==> config.mk <==
export PLATFORM = asap7
export DESIGN_NAME = nand_gate_flat
export DESIGN_NICKNAME = d
export VERILOG_FILES = /design/src/rtl/nand_gate_if.sv /design/src/rtl/nand_gate.sv /design/src/flat_wrapper.sv
export SDC_FILE = /design/constraint.sdc
export NUM_CORES = 1
export LEC_CHECK = 0
export ABC_CLOCK_PERIOD_IN_PS = 180
export BUFFER_PORTS_ARGS = -buffer_cell BUFx3_ASAP7_75t_R
export CORE_AREA = 1 1 6.8 7
export CORNER = BC
export CTS_BUF_LIST = BUFx4_ASAP7_75t_R BUFx8_ASAP7_75t_R
export DETAILED_ROUTE_END_ITERATION = 12
export DIE_AREA = 0 0 7.8 8
export PLACE_DENSITY_LB_ADDON = 0.15
export SKIP_CTS_REPAIR_TIMING = 1
export SYNTH_ARGS = -nofsm -noshare
export SYNTH_HDL_FRONTEND = slang
export SYNTH_HIERARCHICAL = 1
export SYNTH_MINIMUM_KEEP_SIZE = 0
export SYNTH_SLANG_ARGS = --single-unit
==> constraint.sdc <==
# times in ps, capacitances in fF
create_clock -name clk -period 180 [get_ports clk]
set_clock_uncertainty 5 [all_clocks]
set_input_delay 0 -clock clk [delete_from_list [all_inputs] [get_ports clk]]
set_output_delay 0 -clock clk [all_outputs]
set_load 2 [all_outputs]
==> src/rtl/nand_gate_if.sv <==
// Operand/result bundle for the NAND primitive and its clocked self-check side-band.
interface nand_gate_if #(
  parameter int WIDTH = 1,
  parameter int CNT_W = 16
);
  logic [WIDTH-1:0] A;
  logic [WIDTH-1:0] B;
  logic [WIDTH-1:0] Y;
  logic [WIDTH-1:0] Y_q;
  logic [CNT_W-1:0] toggle_cnt;
  logic [3:0]       cov_seen;
  logic             cov_full;

  modport master (output A, B, input Y, Y_q, toggle_cnt, cov_seen, cov_full);
  modport slave  (input A, B, output Y, Y_q, toggle_cnt, cov_seen, cov_full);
endinterface

==> src/rtl/nand_gate.sv <==
// Bitwise NAND base cell: combinational Y plus a registered copy, a saturating
// output-toggle counter and sticky bit-0 truth-table coverage flags.
module nand_lane (
  input  logic clk,
  input  logic rst,
  input  logic a,
  input  logic b,
  output logic y,
  output logic y_q
);
  // A 0 on either input forces 1 even when the other input is X/Z.
  assign y = ~(a & b);

  always_ff @(posedge clk) begin
    if (rst) y_q <= 1'b1;
    else     y_q <= y;
  end
endmodule

module nand_gate #(
  parameter int WIDTH = 1,
  parameter int CNT_W = 16
) (
  input  logic        clk,
  input  logic        rst,
  nand_gate_if.slave  bus
);
  logic [WIDTH-1:0] y;
  logic [WIDTH-1:0] y_q;
  logic [CNT_W-1:0] toggle_cnt;
  logic [3:0]       cov_seen;
  logic [3:0]       cov_hit;
  logic             toggle;

  for (genvar i = 0; i < WIDTH; i++) begin : g_lane
    nand_lane u_lane (
      .clk (clk),
      .rst (rst),
      .a   (bus.A[i]),
      .b   (bus.B[i]),
      .y   (y[i]),
      .y_q (y_q[i])
    );
  end

  // y is the value y_q loads at the next edge, so any difference is a toggle.
  assign toggle  = |(y ^ y_q);
  assign cov_hit = 4'b0001 << {bus.A[0], bus.B[0]};

  always_ff @(posedge clk) begin
    if (rst) begin
      toggle_cnt <= '0;
      cov_seen   <= '0;
    end else begin
      if (toggle && toggle_cnt != {CNT_W{1'b1}})
        toggle_cnt <= toggle_cnt + CNT_W'(1);
      cov_seen <= cov_seen | cov_hit;
    end
  end

  assign bus.Y          = y;
  assign bus.Y_q        = y_q;
  assign bus.toggle_cnt = toggle_cnt;
  assign bus.cov_seen   = cov_seen;
  assign bus.cov_full   = &cov_seen;
endmodule

==> src/flat_wrapper.sv <==
// flat-port wrapper written by rule: the top's interface ports become plain ports
module nand_gate_flat 
#(
  parameter int WIDTH = 1,
  parameter int CNT_W = 16
)
  (clk, rst, bus_A, bus_B, bus_Y, bus_Y_q, bus_toggle_cnt, bus_cov_seen, bus_cov_full);
  nand_gate_if #(.WIDTH(WIDTH), .CNT_W(CNT_W)) bus_i ();
  input  logic clk;
  input  logic rst;
  input wire logic [$bits(bus_i.A)-1:0] bus_A;
  input wire logic [$bits(bus_i.B)-1:0] bus_B;
  output wire logic [$bits(bus_i.Y)-1:0] bus_Y;
  output wire logic [$bits(bus_i.Y_q)-1:0] bus_Y_q;
  output wire logic [$bits(bus_i.toggle_cnt)-1:0] bus_toggle_cnt;
  output wire logic [$bits(bus_i.cov_seen)-1:0] bus_cov_seen;
  output wire logic [$bits(bus_i.cov_full)-1:0] bus_cov_full;
  assign bus_i.A = bus_A;
  assign bus_i.B = bus_B;
  assign bus_Y = bus_i.Y;
  assign bus_Y_q = bus_i.Y_q;
  assign bus_toggle_cnt = bus_i.toggle_cnt;
  assign bus_cov_seen = bus_i.cov_seen;
  assign bus_cov_full = bus_i.cov_full;
  nand_gate #(.WIDTH(WIDTH), .CNT_W(CNT_W)) u_core (.clk(clk), .rst(rst), .bus(bus_i));
endmodule
==> asap7_excerpts/config.mk <==
# Excerpt of asap7/config.mk
# The design's config.mk overrides what is set with ?=.
export DONT_USE_CELLS          = *x1p*_ASAP7* *xp*_ASAP7*
export DONT_USE_CELLS          += SDF* ICG*
export IO_PLACER_H             ?= M4
export IO_PLACER_V             ?= M5
export MIN_ROUTING_LAYER       ?= M2
export MIN_CLK_ROUTING_LAYER   ?= M4
export MAX_ROUTING_LAYER       ?= M7
==> asap7_excerpts/tech.lef <==
# Excerpt of asap7/lef/asap7_tech_1x_201209.lef
LAYER M1
  TYPE ROUTING ;
  DIRECTION VERTICAL ;
  PITCH 0.036 ;
  WIDTH 0.018 ;
END M1
LAYER M2
  TYPE ROUTING ;
  DIRECTION HORIZONTAL ;
  WIDTH 0.018 ;
  PITCH 0.045 0.036 ;
END M2
LAYER M3
  TYPE ROUTING ;
  DIRECTION VERTICAL ;
  PITCH 0.036 ;
  WIDTH 0.018 ;
END M3
LAYER M4
  TYPE ROUTING ;
  DIRECTION HORIZONTAL ;
  PITCH 0.048 ;
  WIDTH 0.024 ;
END M4
LAYER M5
  TYPE ROUTING ;
  DIRECTION VERTICAL ;
  PITCH 0.048 ;
  WIDTH 0.024 ;
END M5
LAYER M6
  TYPE ROUTING ;
  DIRECTION HORIZONTAL ;
  PITCH 0.064 ;
  WIDTH 0.032 ;
END M6
LAYER M7
  TYPE ROUTING ;
  DIRECTION VERTICAL ;
  PITCH 0.064 ;
  WIDTH 0.032 ;
  TYPE ROUTING ;
  DIRECTION VERTICAL ;
END M7
# Excerpt of asap7/lef/asap7sc7p5t_28_R_1x_220121a.lef
SITE asap7sc7p5t
  CLASS CORE ;
  SIZE 0.054 BY 0.270 ;
END asap7sc7p5t
==> asap7_excerpts/setRC.tcl <==
# Excerpt of asap7/setRC.tcl
# Resistance in kohm and capacitance in fF, per um of wire. Final timing uses extracted values instead.
set_layer_rc -layer M2 -resistance 4.62311E-02 -capacitance 1.84542E-01
set_layer_rc -layer M3 -resistance 3.63251E-02 -capacitance 1.53955E-01
set_layer_rc -layer M4 -resistance 2.03083E-02 -capacitance 1.89434E-01
set_layer_rc -layer M5 -resistance 1.93005E-02 -capacitance 1.71593E-01
set_layer_rc -layer M6 -resistance 1.18619E-02 -capacitance 1.76146E-01
set_layer_rc -layer M7 -resistance 1.25311E-02 -capacitance 1.47030E-01
set_wire_rc -signal -resistance 3.23151E-02 -capacitance 1.73323E-01
set_wire_rc -clock -resistance 5.13971E-02 -capacitance 1.44549E-01
==> asap7_excerpts/cells.lib <==
/* An excerpt, not the whole library; the values are those that the flow read. It holds, for a
   selection of cell families, the type with the most instances after synthesis of the first run. It
   also covers part of the worst setup path after layout of the first run. Delay tables are given
   for some arcs of that path. Of an arc's conditions, only those that set its delay on the path are
   kept. All files have the units and conditions of the first. Other cells, attributes and tables
   are omitted. */
/* asap7/lib/NLDM/asap7sc7p5t_AO_RVT_FF_nldm_211120.lib.gz */
library (asap7sc7p5t_AO_RVT_FF_nldm_211120) {
  delay_model : table_lookup;
  capacitive_load_unit (1,ff);
  leakage_power_unit : "1pW";
  time_unit : "1ps";
  voltage_unit : "1V";
  nom_temperature : 0;
  nom_voltage : 0.77;
  operating_conditions (PVT_0P77V_0C) {
    process : 1;
    temperature : 0;
    voltage : 0.77;
  }
  cell (AO21x1_ASAP7_75t_R) {
    area : 0.08748;
    leakage_power () {
      value : 82.0151;
    }
    pin (Y) {
      direction : output;
      function : "(A1 * A2) + (B)";
    }
    pin (A1) {
      direction : input;
      capacitance : 0.620008;
    }
    pin (A2) {
      direction : input;
      capacitance : 0.634173;
    }
    pin (B) {
      direction : input;
      capacitance : 0.634463;
    }
  }
}
/* asap7/lib/NLDM/asap7sc7p5t_INVBUF_RVT_FF_nldm_220122.lib.gz */
library (asap7sc7p5t_INVBUF_RVT_FF_nldm_211120) {
  cell (INVx1_ASAP7_75t_R) {
    area : 0.04374;
    leakage_power () {
      value : 32.6162;
    }
    pin (Y) {
      direction : output;
      function : "!A";
    }
    pin (A) {
      direction : input;
      capacitance : 0.683716;
    }
  }
}
/* asap7/lib/NLDM/asap7sc7p5t_OA_RVT_FF_nldm_211120.lib.gz */
library (asap7sc7p5t_OA_RVT_FF_nldm_211120) {
  lu_table_template (delay_template_7x7_x1) {
    variable_1 : input_net_transition;
    variable_2 : total_output_net_capacitance;
  }
  cell (OA211x2_ASAP7_75t_R) {
    area : 0.11664;
    pin (Y) {
      direction : output;
      function : "(A1 * B * C) + (A2 * B * C)";
      timing () {
        related_pin : "B";
        timing_sense : positive_unate;
        timing_type : combinational;
        when : "(A1 * A2 * C)";
        cell_fall (delay_template_7x7_x1) {
          index_1 ("5, 10, 20, 40, 80, 160, 320");
          index_2 ("1.44, 2.88, 5.76, 11.52, 23.04, 46.08, 92.16");
          values ( \
            "25.5709, 28.4498, 33.0229, 40.6906, 54.6497, 81.6411, 135.344", \
            "27.1545, 30.0301, 34.6137, 42.2793, 56.2518, 83.2508, 136.919", \
            "30.2822, 33.1619, 37.7473, 45.4664, 59.4371, 86.4662, 140.152", \
            "37.2423, 40.0897, 44.6696, 52.339, 66.1468, 93.1346, 146.809", \
            "48.6831, 51.7503, 56.5542, 64.3494, 78.3568, 105.297, 158.872", \
            "65.2794, 68.6959, 73.9071, 82.1731, 96.3258, 123.216, 176.919", \
            "90.0987, 93.9446, 99.7867, 108.586, 123.282, 150.49, 204.032" \
          );
        }
      }
    }
    pin (A1) {
      direction : input;
      capacitance : 0.541166;
    }
    pin (A2) {
      direction : input;
      capacitance : 0.570419;
    }
    pin (B) {
      direction : input;
      capacitance : 0.437017;
    }
    pin (C) {
      direction : input;
      capacitance : 0.447261;
    }
  }
}
/* asap7/lib/NLDM/asap7sc7p5t_SIMPLE_RVT_FF_nldm_211120.lib.gz */
library (asap7sc7p5t_SIMPLE_RVT_FF_nldm_250407) {
  lu_table_template (delay_template_7x7) {
    variable_1 : input_net_transition;
    variable_2 : total_output_net_capacitance;
  }
  cell (NOR2x1_ASAP7_75t_R) {
    area : 0.08748;
    cell_leakage_power : 45.8729;
    leakage_power () {
      value : 45.8729;
    }
    pin (Y) {
      direction : output;
      function : "(!A * !B)";
    }
    pin (A) {
      direction : input;
      capacitance : 1.08944;
    }
    pin (B) {
      direction : input;
      capacitance : 1.10419;
    }
  }
  cell (OR3x1_ASAP7_75t_R) {
    area : 0.08748;
    cell_leakage_power : 72.8067;
    leakage_power () {
      value : 72.8067;
    }
    pin (Y) {
      direction : output;
      function : "(A) + (B) + (C)";
    }
    pin (A) {
      direction : input;
      capacitance : 0.653695;
    }
    pin (B) {
      direction : input;
      capacitance : 0.613187;
    }
    pin (C) {
      direction : input;
      capacitance : 0.646268;
    }
  }
  cell (OR4x2_ASAP7_75t_R) {
    area : 0.11664;
    pin (Y) {
      direction : output;
      function : "(A) + (B) + (C) + (D)";
      timing () {
        related_pin : "B";
        timing_sense : positive_unate;
        timing_type : combinational;
        cell_fall (delay_template_7x7) {
          index_1 ("5, 10, 20, 40, 80, 160, 320");
          index_2 ("1.44, 2.88, 5.76, 11.52, 23.04, 46.08, 92.16");
          values ( \
            "29.8717, 33.1507, 38.3997, 46.9631, 61.7912, 89.2768, 142.968", \
            "30.8259, 34.1029, 39.3493, 47.9398, 62.7563, 90.2492, 143.932", \
            "32.9434, 36.2135, 41.4584, 50.0531, 64.878, 92.3593, 146.064", \
            "37.3771, 40.6596, 45.8911, 54.5205, 69.3496, 96.8391, 150.498", \
            "44.4799, 47.8801, 53.2879, 62.0729, 77.0979, 104.695, 158.35", \
            "56.2807, 59.8286, 65.4319, 74.3739, 89.5481, 117.317, 171.186", \
            "75.3103, 79.1121, 85.0391, 94.3249, 109.75, 137.565, 191.492" \
          );
        }
      }
    }
    pin (A) {
      direction : input;
      capacitance : 0.656953;
    }
    pin (B) {
      direction : input;
      capacitance : 0.61397;
    }
    pin (C) {
      direction : input;
      capacitance : 0.611683;
    }
    pin (D) {
      direction : input;
      capacitance : 0.629715;
    }
  }
}
/* asap7/lib/NLDM/asap7sc7p5t_SEQ_RVT_FF_nldm_220123.lib */
library (asap7sc7p5t_SEQ_RVT_FF_nldm_220123) {
  lu_table_template (delay_template_7x7) {
    variable_1 : input_net_transition;
    variable_2 : total_output_net_capacitance;
  }
  cell (DFFHQNx1_ASAP7_75t_R) {
    area : 0.2916;
    leakage_power () {
      value : 150.698;
    }
    pin (QN) {
      direction : output;
      function : "IQN";
      timing () {
        related_pin : "CLK";
        timing_sense : non_unate;
        timing_type : rising_edge;
        cell_fall (delay_template_7x7) {
          index_1 ("5, 10, 20, 40, 80, 160, 320");
          index_2 ("0.72, 1.44, 2.88, 5.76, 11.52, 23.04, 46.08");
          values ( \
            "32.221, 35.789, 41.5655, 50.4255, 65.2031, 92.4605, 145.878", \
            "33.746, 37.3171, 43.095, 51.954, 66.7169, 93.9906, 147.409", \
            "36.461, 40.0331, 45.8049, 54.6668, 69.46, 96.7046, 150.123", \
            "40.3932, 43.9543, 49.7248, 58.5865, 73.3693, 100.627, 154.045", \
            "45.564, 49.1282, 54.8955, 63.7651, 78.5317, 105.809, 159.231", \
            "52.3004, 55.8437, 61.6145, 70.4879, 85.2735, 112.537, 165.966", \
            "60.604, 64.1543, 69.9242, 78.7897, 93.5819, 120.861, 174.31" \
          );
        }
      }
    }
    pin (CLK) {
      direction : input;
      capacitance : 0.52201;
    }
    pin (D) {
      direction : input;
      capacitance : 0.62135;
    }
    ff (IQN,IQNN) {
      clocked_on : "CLK";
      next_state : "!D";
    }
  }
}
# After elaboration in Yosys (flattened, before gate mapping)
# Index checks and enable logic that the tools add are counted.
[word_totals] elab_cells=12 ff_bits=21 in_bits=4 ram_bits=0 memories=0 latch_bits=0 romBits=0 output_inout_bits=23
[op_classes] bitwise=4 shifts=1 n_eq_ne=1 muxes=0 n_reduce_logical=2 mul=0 n_lt_le_gt_ge=0 n_div=0 addsub=1
[op_table] cell="16-bit by 1-bit adder with 16-bit output (second input constant)" n=1
[op_table] cell="16-bit inequality test (second input constant)" n=1
[op_table] cell="4-bit OR" n=1
[op_table] cell="4-bit AND reduction" n=1
[op_table] cell="1-bit by 2-bit << shifter with 4-bit output (first input constant)" n=1
[op_table] cell="1-bit AND" n=1
[op_table] cell="1-bit logical AND" n=1
[op_table] cell="1-bit inverter" n=1
[op_table] cell="1-bit bitwise XOR" n=1

# Logic depth before layout (Yosys ltp)
# Gate-level depths: netlist of the first run.
[depth] depth_word=4 ltp_mapped=5 ltp_nobuf=5

# Modules after synthesis
# The synthesis of the first run kept the hierarchy.
[modules_own_cells] mod="nand_gate" cells_each=118 n_inst=1 area_per_inst_um2=14.565 seq_area_each_um2=5.832
[modules_own_cells] mod="nand_lane" cells_each=4 n_inst=1 area_per_inst_um2=0.569 seq_area_each_um2=0.292

# Worst setup path before layout of the first run
# OpenSTA, ideal clock, no wires.
[synth_path] path_type="register to register" from="reg u_core.toggle_cnt[13] (netlist: u_core/bus.toggle_cnt[13])" to="reg u_core.toggle_cnt[2] (netlist: u_core/bus.toggle_cnt[2])" path_slack_ps=-13.2 t_arrival_ps=173.0 setup_time_ps=15.2 path_buffers=1 stages_incl_launch_ff=6 period_less_slack_ps=193.2 required_time_ps=159.8 cell_sequence="DFFHQNx1 -> OR4x1 -> BUFx2 -> OR4x2 -> NAND2x1 -> OA211x2"
[synth_between] elab_chain_len=2
[synth_lines] item="start, declared" line="nand_gate.sv:30" source="logic [CNT_W-1:0] toggle_cnt;"
[synth_lines] item="start signal, assigned" line="nand_gate.sv:56" source="toggle_cnt <= toggle_cnt + CNT_W'(1);"
[synth_lines] item="16-bit inequality test" line="nand_gate.sv:55" source="if (toggle && toggle_cnt != {CNT_W{1'b1}})"
[synth_lines] item="1-bit logical AND" line="nand_gate.sv:55"
# Every way passes these cells.
# A chain may end at the register's enable or synchronous reset.

# Worst setup path after layout of the first run
[layout_path] from="reg u_core.toggle_cnt[0] (netlist: u_core/bus.toggle_cnt[0])" to="reg u_core.toggle_cnt[12] (netlist: u_core/bus.toggle_cnt[12])"
[layout_between] elab_chain_len=2 elab_cells_between_ends=3 classes_between="add/sub: 1; eq/ne: 1; reduce/logical: 1"
[layout_lines] item="branches (longest 2 deep; another with 16-bit by 1-bit adder with 16-bit output)"
# Parallel ways; which one is timed is not known.

# Use of the excerpt's cells after synthesis of the first run
[synth_cell_usage] cell="INVx1" n=25 area_um2=1.094
[synth_cell_usage] cell="DFFHQNx1" n=21 area_um2=6.124
[synth_cell_usage] cell="AO21x1" n=7 area_um2=0.612
[synth_cell_usage] cell="NOR2x1" n=7 area_um2=0.612
[synth_cell_usage] cell="OR3x1" n=7 area_um2=0.612
[synth_cell_usage] cell="OA211x2" n=6 area_um2=0.700
[synth_cell_usage] cell="OR4x2" n=3 area_um2=0.350
[synth_cell_usage] cell="other types (17)" n=46 area_um2=5.030
[synth_cell_usage] cell="total" n=122 area_um2=15.134

# Slew, load and delay along the final worst setup path of the first run
# Extracted parasitics: loads include the wires, and delays are computed at the effective capacitance, not at the whole load.
[layout_path_start] path_type="register to register" launch_clk_at_ps=38.6
[layout_arcs] cell="DFFHQNx1" pins="CLK -> QN" edge_in_out="rise -> fall" input_wire_delay_ps=0.0 input_transition_ps=17.8 output_load_fF=1.68 cell_delay_ps=40.3 out_arrival_ps=78.9
[layout_arcs] cell="OR5x2" pins="E -> Y" edge_in_out="fall -> fall" input_wire_delay_ps=0.2 input_transition_ps=18.9 output_load_fF=4.43 cell_delay_ps=47.4 out_arrival_ps=126.5
[layout_arcs] cell="OR4x2" pins="B -> Y" edge_in_out="fall -> fall" input_wire_delay_ps=0.4 input_transition_ps=23.0 output_load_fF=5.98 cell_delay_ps=42.2 out_arrival_ps=169.1
[layout_arcs] cell="OR2x2" pins="A -> Y" edge_in_out="fall -> fall" input_wire_delay_ps=0.5 input_transition_ps=24.6 output_load_fF=0.49 cell_delay_ps=19.2 out_arrival_ps=188.8
[layout_arcs] cell="OA211x2" pins="B -> Y" edge_in_out="fall -> fall" input_wire_delay_ps=0.0 input_transition_ps=6.1 output_load_fF=0.67 cell_delay_ps=24.4 out_arrival_ps=213.2
[layout_path_end] t_arrival_ps=213.3 required_time_ps=214.6 path_slack_ps=1.3

==> results.cfg, run 1 <==
[run_status]
outcome = complete, no violations

[drt]
vias = 1263
drc = 0
antenna_left = 0
drt_iter0_drc = 7
routed_via_density = 5.79
drtPass1Iterations = 2
drt_wl_total_um = 305
wl_per_cell_um = 1.40

[clock_network]
cts.clk_slew.worst_paths_ps = 19
cts_tree = built
cts_max_path_buffers = 2
cts_htree_levels = 1
insertion_delay_ps = 40
clock-root-buffer = BUFx4
numCtsBuffers = 3
cts.sinks = 21

[timing]
max_freq_mhz = 5600
post-route-period-util_pct = 99.3
final_max_slew_viol_count = 0
worst_slew_pin_slew_ps = 60.8
hold_slack_ps = 0.937
timing.final.crit_period_ps = 179
slew_headroom_pct = 81.0
setup_viol = 0
final_hold_viol_count = 0
rsz0062_at_grt = yes

[finish]
final_cell_mix = BUFx3 (44), INVx1 (25), DFFHQNx1 (20)
layout.cells.non_filler = 218
synthToLayoutAreaGrowth_pct = 39.3
layout_commonest_cell = BUFx3
diodes = 0
post_route_cells_drive_above_1_share_pct = 50.0
fin_area_um2 = 21.1
nets = 181

[worst_setup_path]
critPathCaptureType = flip-flop
cp.buffers_inverters = 0
cp.arrival_ps = 213
critPathKind = flip-flop to flip-flop
startpoint_type = flip-flop
cp_top_family = simple AND/OR/NAND/NOR gates
cp_slowest_stage_delay_ps = 47
critPathRequiredTime_ps = 215
cp_slowest_cell = OR5x2
path_cells = OR5x2 -> OR4x2 -> OR2x2 -> OA211x2
crit_path_max_fanout = 6

[logic_synthesis]
avgSynthCellArea_um2 = 0.124
syn_nets = 126
synthCells = 122
yosysSeqAreaShare_pct = 40.5
yosys_register_bits = 21
syn-cell-area_um2 = 15.1
ys_types = 24
yosysWarnings = 34

[floorplan]
fp.dieW_um = 7.80
die_y_um = 8
core_area_um2 = 32.5
dieArea_um2 = 62.4
pin_count = 27
initial_core_util_pct = 46.6
rows = 21

[place]
place_inst = 205
placed_area_um2 = 20.1
io_buffers = 26
hpwl_um = 230
gp_congestion = 0.478

[global_routing]
grt_start_max_net_pins = 14
track_usage_pct = 5.92
grt_pass1_wl_um = 487
grt-ovfl-total = 0
grt_pass1_vias = 1176

[power]
power.leakage_nw = 15.2
power_density_mw_per_mm2 = 15600
finalPower_uw = 328
ir_drop_mv = 7.91

[job]
maxCapViolCount = 0

[min_path]
hold_path.class = input port to flip-flop
==> cell usage after synthesis <==
| cell type | number | area share [%] |
|---|---|---|
| INVx1 | 25 | 7.2 |
| DFFHQNx1 | 21 | 40 |
| AO21x1 | 7 | 4.0 |
| NOR2x1 | 7 | 4.0 |
| OR3x1 | 7 | 4.0 |
| OA211x2 | 6 | 4.6 |
| OA21x2 | 6 | 4.0 |
| OR2x2 | 6 | 3.5 |
| OAI21x1 | 5 | 3.9 |
| AND3x1 | 4 | 2.3 |
| NAND2x1 | 4 | 2.3 |
| AND2x2 | 3 | 1.7 |
| BUFx2 | 3 | 1.4 |
| NOR3x1 | 3 | 3.2 |
| OR4x1 | 3 | 2.0 |
| OR4x2 | 3 | 2.3 |
| AOI21x1 | 2 | 1.5 |
| AND5x1 | 1 | 0.77 |
| AOI211x1 | 1 | 1.2 |
| NAND2x2 | 1 | 0.96 |
| OA31x2 | 1 | 1.4 |
| OR5x2 | 1 | 0.87 |
| XNOR2x2 | 1 | 1.1 |
| XOR2x2 | 1 | 1.1 |
==> sequential cells by signal (all words and copies together) (netlist names) <==
| name | flops |
|---|---|
| u_core/g_lane.u_lane/y_q | 1 |
| u_core/bus.toggle_cnt | 16 |
| u_core/bus.cov_seen | 4 |
==> report_power, final <==
part | internal (mW) | total, mW | switching, mW
clock network | 0.0421 | 0.100 | 0.0582
logic | 0.0237 | 0.0455 | 0.0217
registers | 0.180 | 0.182 | 0.00268
==> per-layer routing <==
metal,routed length [um],GRT usage [%],part of all wire (%)
M2,120,14.0,39
M4,29,1.69,9.5
M6,0,0,0
M3,145,11.5,48
M7,0,0,0
M5,9,1.85,3.0
==> path summary, 6_finish.rpt <==
kind / start / slack (ps) / end / cells past startpoint
worst max register to register: u_core/bus.toggle_cnt[0] / 1 / u_core/bus.toggle_cnt[12] / 4
worst min-delay path: bus_B / 0.9 / u_core/bus.cov_seen[2] / 5
worst max-delay path: u_core/bus.toggle_cnt[0] / 1 / u_core/bus.toggle_cnt[12] / 4
worst min register to register: u_core/bus.toggle_cnt[0] / 45 / u_core/bus.toggle_cnt[0] / 2
==> tightest hold or removal path, delay by kind of cell <==
family          cells  cell delay, ps
compound gates      1              16
buf+inv             3              36
simple gates        1               6
==> logic make-up after synthesis <==
group / Yosys count / share of synthesized area [%]
buffers and inverters: 28 / 8.67
DFF: 21 / 40.5
xor gates and xnor gates: 2 / 2.12
and+or+nand+nor: 43 / 28.0
AOI/OAI and AO/OA: 28 / 20.7
==> per-stage QoR <==
step	TNS, ps	worst slack [ps]	util [%]
floorplan	-23.4	-8.65	-
global placement	-11.9	-5.14	61.8
detailed placement	-23.8	-7.42	61.8
CTS	-0.775	-0.775	62.9
global route	-3.77	-1.91	65.0
finish	0	1.28	65.0
==> layout make-up <==
cell class	instances	area (um^2)
clock inverters	1	0.0583
inverters	25	1.09
well taps	42	1.22
clock buffers	3	0.306
fillers	190	11.4
flip-flops and latches	21	6.14
repair buffers	53	4.51
multi-input cells	73	7.76
Power figures use the tool's default switching activity.
==> run 2: changes to the inputs <==
CORE_AREA = 1 1 7.1 6.7   (was 1 1 6.8 7)
DIE_AREA = 0 0 8.1 7.7   (was 0 0 7.8 8)
==> results.cfg, run 2 (synthesized netlist as in run 1, its figures left out) <==
[clock_network]
clock-root-buffer = BUFx4
cts_max_path_buffers = 2
cts_tree = built
insertion_delay_ps = 39
numCtsBuffers = 3
cts_htree_levels = 1
cts.sinks = 21
cts.clk_slew.worst_paths_ps = 17

[worst_setup_path]
startpoint_type = flip-flop
critPathKind = flip-flop to flip-flop
worst_setup_path_startpoint = u_core/bus.toggle_cnt[0]
cp_top_family = simple AND/OR/NAND/NOR gates
critPathCaptureType = flip-flop
path_cells = OR5x2 -> OR4x2 -> OR2x2 -> OA211x2
rrSetupSlack_ps = 2
cp.buffers_inverters = 0
cp_slowest_cell = OR5x2
worstRegToRegCells = 4
reg2reg_to = u_core/bus.toggle_cnt[12]
cp_slowest_stage_delay_ps = 47
endpoint = u_core/bus.toggle_cnt[12]
crit_cells = 4
timing.rr.start = u_core/bus.toggle_cnt[0]
cp.arrival_ps = 212
crit_path_max_fanout = 6
critPathRequiredTime_ps = 213

[drt]
antenna_left = 0
drt_iter0_drc = 9
wl_per_cell_um = 1.43
drt_wl_total_um = 313
drc = 0
drtPass1Iterations = 2
vias = 1227
routed_via_density = 5.60

[timing]
setup_viol = 0
timing.final.crit_period_ps = 178
final_max_slew_viol_count = 0
hold_slack_ps = 2.44
max_freq_mhz = 5610
rsz0062_at_grt = yes
post-route-period-util_pct = 99.1
worst_slew_pin_slew_ps = 58.5
final_hold_viol_count = 0
slew_headroom_pct = 81.7

[job]
maxCapViolCount = 0

[run_status]
outcome = complete, no violations

[place]
gp_congestion = 0.475
io_buffers = 26
placed_area_um2 = 20.1
hpwl_um = 245

[floorplan]
rows = 20
die_y_um = 7.70
dieArea_um2 = 62.4
fp.dieW_um = 8.10
initial_core_util_pct = 46.3
core_area_um2 = 32.7
pin_count = 27

[power]
power.internal_uw = 258
combinationalPowerShare_pct = 14.1
p_sw_uw = 78.8
pwr-share-clk_pct = 31.8
power.leakage_nw = 15.6
power_density_mw_per_mm2 = 15800
power_frac_seq_pct = 54.1
p_sw_share_pct = 23.4
ir_drop_mv = 4.04

[min_path]
hold_path.class = input port to flip-flop
holdPathStages = 5

[finish]
diodes = 0
reg_top3 = u_core/bus.toggle_cnt (16), u_core/bus.cov_seen (4), u_core/g_lane.u_lane/y_q (1)
final_cell_mix = BUFx3 (47), INVx1 (25), DFFHQNx1 (20)
layout_commonest_cell = BUFx3
regMostFlops = u_core/bus.toggle_cnt
fin_area_um2 = 21.3
largest_register_ffs = 16
post_route_cells_drive_above_1_share_pct = 50.8
nets = 184
synthToLayoutAreaGrowth_pct = 40.9

[global_routing]
track_usage_pct = 6.37
grt_start_max_net_pins = 14
grt-ovfl-total = 0
grt_pass1_wl_um = 508
grt_pass1_vias = 1190
-- run 2: cell types whose count changed in the layout (fill, tap and decap cells not counted), sizes merged --
cell  change
BUF       +4
INV       -1
-- run 2: through the flow --
stage	setup WS (ps)	cells	total power [mW]	utilization [%]	TNS (ps)
final	1.68	219	0.337	65.3	0
after global routing	-1.45	219	0.345	65.3	-1.60
after CTS	-1.86	208	0.334	62.8	-2.75
after detailed placement	-9.08	204	0.231	61.5	-34.0
after global placement	-5.75	204	0.231	61.5	-15.6
after floorplan	-8.65	122	0.214	-	-23.4
-- run 2: power by group through the flow --
| stage | registers [mW] | logic (mW) | clock network, mW |
|---|---|---|---|
| after CTS | 0.183 | 0.0421 | 0.109 |
| final | 0.182 | 0.0476 | 0.107 |
| after detailed placement | 0.189 | 0.0420 | 0 |
| after floorplan | 0.189 | 0.0243 | 0 |
| after global routing | 0.182 | 0.0496 | 0.113 |
| after global placement | 0.189 | 0.0417 | 0 |
-- run 2: how the worst min path moves through the flow --
stage	to	startpoint	slack (ps)
final	u_core/bus.cov_seen[2]	bus_B	2
after detailed placement	u_core/bus.toggle_cnt[9]	rst	13
after CTS	u_core/bus.toggle_cnt[9]	rst	-31
after global placement	u_core/bus.toggle_cnt[9]	rst	12
after global routing	u_core/bus.cov_seen[2]	bus_B	3
after floorplan	u_core/g_lane[0].u_lane/y_q	rst	0.2
-- run 2: layout make-up --
type | count | area, um^2
Fill cell | 202 | 11.3
Multi-Input combinational cell | 73 | 7.76
Sequential cell | 21 | 6.14
Timing Repair Buffer | 56 | 4.77
Tap cell | 40 | 1.17
Inverter | 25 | 1.09
Clock buffer | 4 | 0.408
-- run 2: metal layers --
layer	GRT usage [%]	up-vias	routed length, um
M1	-	519	-
M2	13.4	633	126
M3	12.8	59	146
M4	2.25	16	26
M5	2.77	0	13
M6	0	0	0
M7	0	-	0
-- run 2: worst reg2reg max path, stage by stage (launching register included) --
cell and delay (ps):
DFFHQNx1 40, OR5x2 47, OR4x2 43, OR2x2 20, OA211x2 24
==> run 3: changes to the inputs <==
ABC_CLOCK_PERIOD_IN_PS = 175   (was 180)
clock period = 175 ps   (was 180 ps; I/O delays follow)
==> results.cfg, run 3 (synthesized netlist as in run 1, its figures left out) <==
[power]
power_density_mw_per_mm2 = 15800
pwr-share-clk_pct = 29.8
ir_drop_mv = 3.90
p_sw_uw = 82.0
power_frac_seq_pct = 55.9
p_sw_share_pct = 24.4
power.internal_uw = 254
power.leakage_nw = 15.5
combinationalPowerShare_pct = 14.2

[worst_setup_path]
critPathKind = flip-flop to flip-flop
worst_setup_path_startpoint = u_core/bus.toggle_cnt[1]
cp.arrival_ps = 214
crit_path_max_fanout = 6
critPathRequiredTime_ps = 209
worstRegToRegCells = 4
reg2reg_to = u_core/bus.toggle_cnt[12]
startpoint_type = flip-flop
endpoint = u_core/bus.toggle_cnt[12]
timing.rr.start = u_core/bus.toggle_cnt[1]
critPathCaptureType = flip-flop
rrSetupSlack_ps = -6

[floorplan]
pin_count = 27
fp.dieW_um = 8.10
initial_core_util_pct = 46.3
rows = 20
core_area_um2 = 32.7
dieArea_um2 = 62.4
die_y_um = 7.70

[finish]
largest_register_ffs = 16
diodes = 0
final_cell_mix = BUFx3 (44), INVx1 (25), DFFHQNx1 (20)
reg_top3 = u_core/bus.toggle_cnt (16), u_core/bus.cov_seen (4), u_core/g_lane.u_lane/y_q (1)
fill_cells = 177
layout_commonest_cell = BUFx3
post_route_cells_drive_above_1_share_pct = 51.4
regMostFlops = u_core/bus.toggle_cnt
synthToLayoutAreaGrowth_pct = 40.4
nets = 182
fin_util_pct = 65.0

[timing]
rsz0062_at_grt = yes
setup_viol = 5
final_max_slew_viol_count = 0
worst_slew_pin_slew_ps = 61.1
post-route-period-util_pct = 103
slew_headroom_pct = 80.9
fin_ws_ps = -5.70
final_hold_viol_count = 1
hold_slack_ps = -0.396
max_freq_mhz = 5530
timing.final.crit_period_ps = 181

[min_path]
hold_path.class = input port to flip-flop

[run_status]
outcome = finished with violations
violations = negative hold slack, negative setup slack

[clock_network]
numCtsBuffers = 3
cts_tree = built
cts_max_path_buffers = 2
cts.sinks = 21
clock-root-buffer = BUFx4
cts.clk_slew.worst_paths_ps = 17
cts_htree_levels = 1
insertion_delay_ps = 39

[drt]
vias = 1236
drt_wl_total_um = 293
drt_iter0_drc = 7
drtPass1Iterations = 2
antenna_left = 0
wl_per_cell_um = 1.35
routed_via_density = 5.70
drc = 0

[global_routing]
grt_pass1_vias = 1119
grt_pass1_wl_um = 475
grt_start_max_net_pins = 14
track_usage_pct = 5.90
grt-ovfl-total = 0

[place]
hpwl_um = 226
gp_congestion = 0.476
io_buffers = 26

[job]
maxCapViolCount = 0
run 3: cell types whose count changed in the layout (fill, tap and decap cells not counted):
| cell | delta |
|---|---|
| OR3x1 | -1 |
| BUFx6f | +1 |
| INVx2 | +1 |
| BUFx3 | -3 |
| NAND2x2 | +1 |
| NAND2x1 | -1 |
| OR3x2 | +1 |
| BUFx4 | -1 |
run 3: routing by layer:
metal  vias to the layer above  global-route usage, %  wire, um
M3                          63                   11.0       132
M2                         643                   13.9       125
M1                         515                      -         -
M7                           -                      0         0
M5                           0                   1.99         8
M4                          15                   1.98        27
M6                           0                      0         0
run 3: area by class of cell:
class / count / area, um^2 / area share, %
timing repair buffer: 54 / 4.65 / 21.9
clock buffer: 3 / 0.306 / 1.44
inverter: 25 / 1.09 / 5.15
multi-input combinational: 73 / 7.83 / 36.9
clock inverter: 1 / 0.0583 / 0.275
sequential: 21 / 6.14 / 28.9
tap: 40 / 1.17 / 5.49
run 3: how the worst min path moves through the flow:
| stage | start | end | depth (start not counted) |
|---|---|---|---|
| final | bus_A | u_core/bus.cov_seen[1] | 5 |
| after global routing | bus_A | u_core/bus.cov_seen[1] | 5 |
| after CTS | rst | u_core/bus.toggle_cnt[9] | 2 |
| after detailed placement | rst | u_core/bus.toggle_cnt[9] | 2 |
| after global placement | rst | u_core/bus.toggle_cnt[9] | 2 |
| after floorplan | rst | u_core/g_lane[0].u_lane/y_q | 1 |
run 3: power groups by stage:
| stage | Sequential, mW | Clock, mW | Combinational [mW] |
|---|---|---|---|
| 2_1_floorplan | 0.195 | 0 | 0.0250 |
| 3_3_place_gp | 0.194 | 0 | 0.0426 |
| 3_5_place_dp | 0.194 | 0 | 0.0426 |
| 4_1_cts | 0.188 | 0.101 | 0.0428 |
| 5_1_grt | 0.188 | 0.106 | 0.0500 |
| 6_report | 0.188 | 0.100 | 0.0478 |
run 3: worst max-delay path, stage by stage (launching register included):
cell and delay [ps]:
DFFHQNx1 42, OR5x2 47, OR4x2 42, OR2x2 19
OA211x2 24
run 3: stage by stage:
stage | worst slack (ps) | setup TNS, ps | area, um^2 | power [mW] | std cells
2_1_floorplan | -13.6 | -58.4 | 15.2 | 0.220 | 122
3_3_place_gp | -10.5 | -53.2 | 20.0 | 0.237 | 202
3_5_place_dp | -12.1 | -68.1 | 20.0 | 0.237 | 202
4_1_cts | -5.14 | -19.5 | 20.4 | 0.332 | 206
5_1_grt | -8.18 | -32.6 | 21.2 | 0.343 | 217
6_report | -5.70 | -14.7 | 21.2 | 0.336 | 217
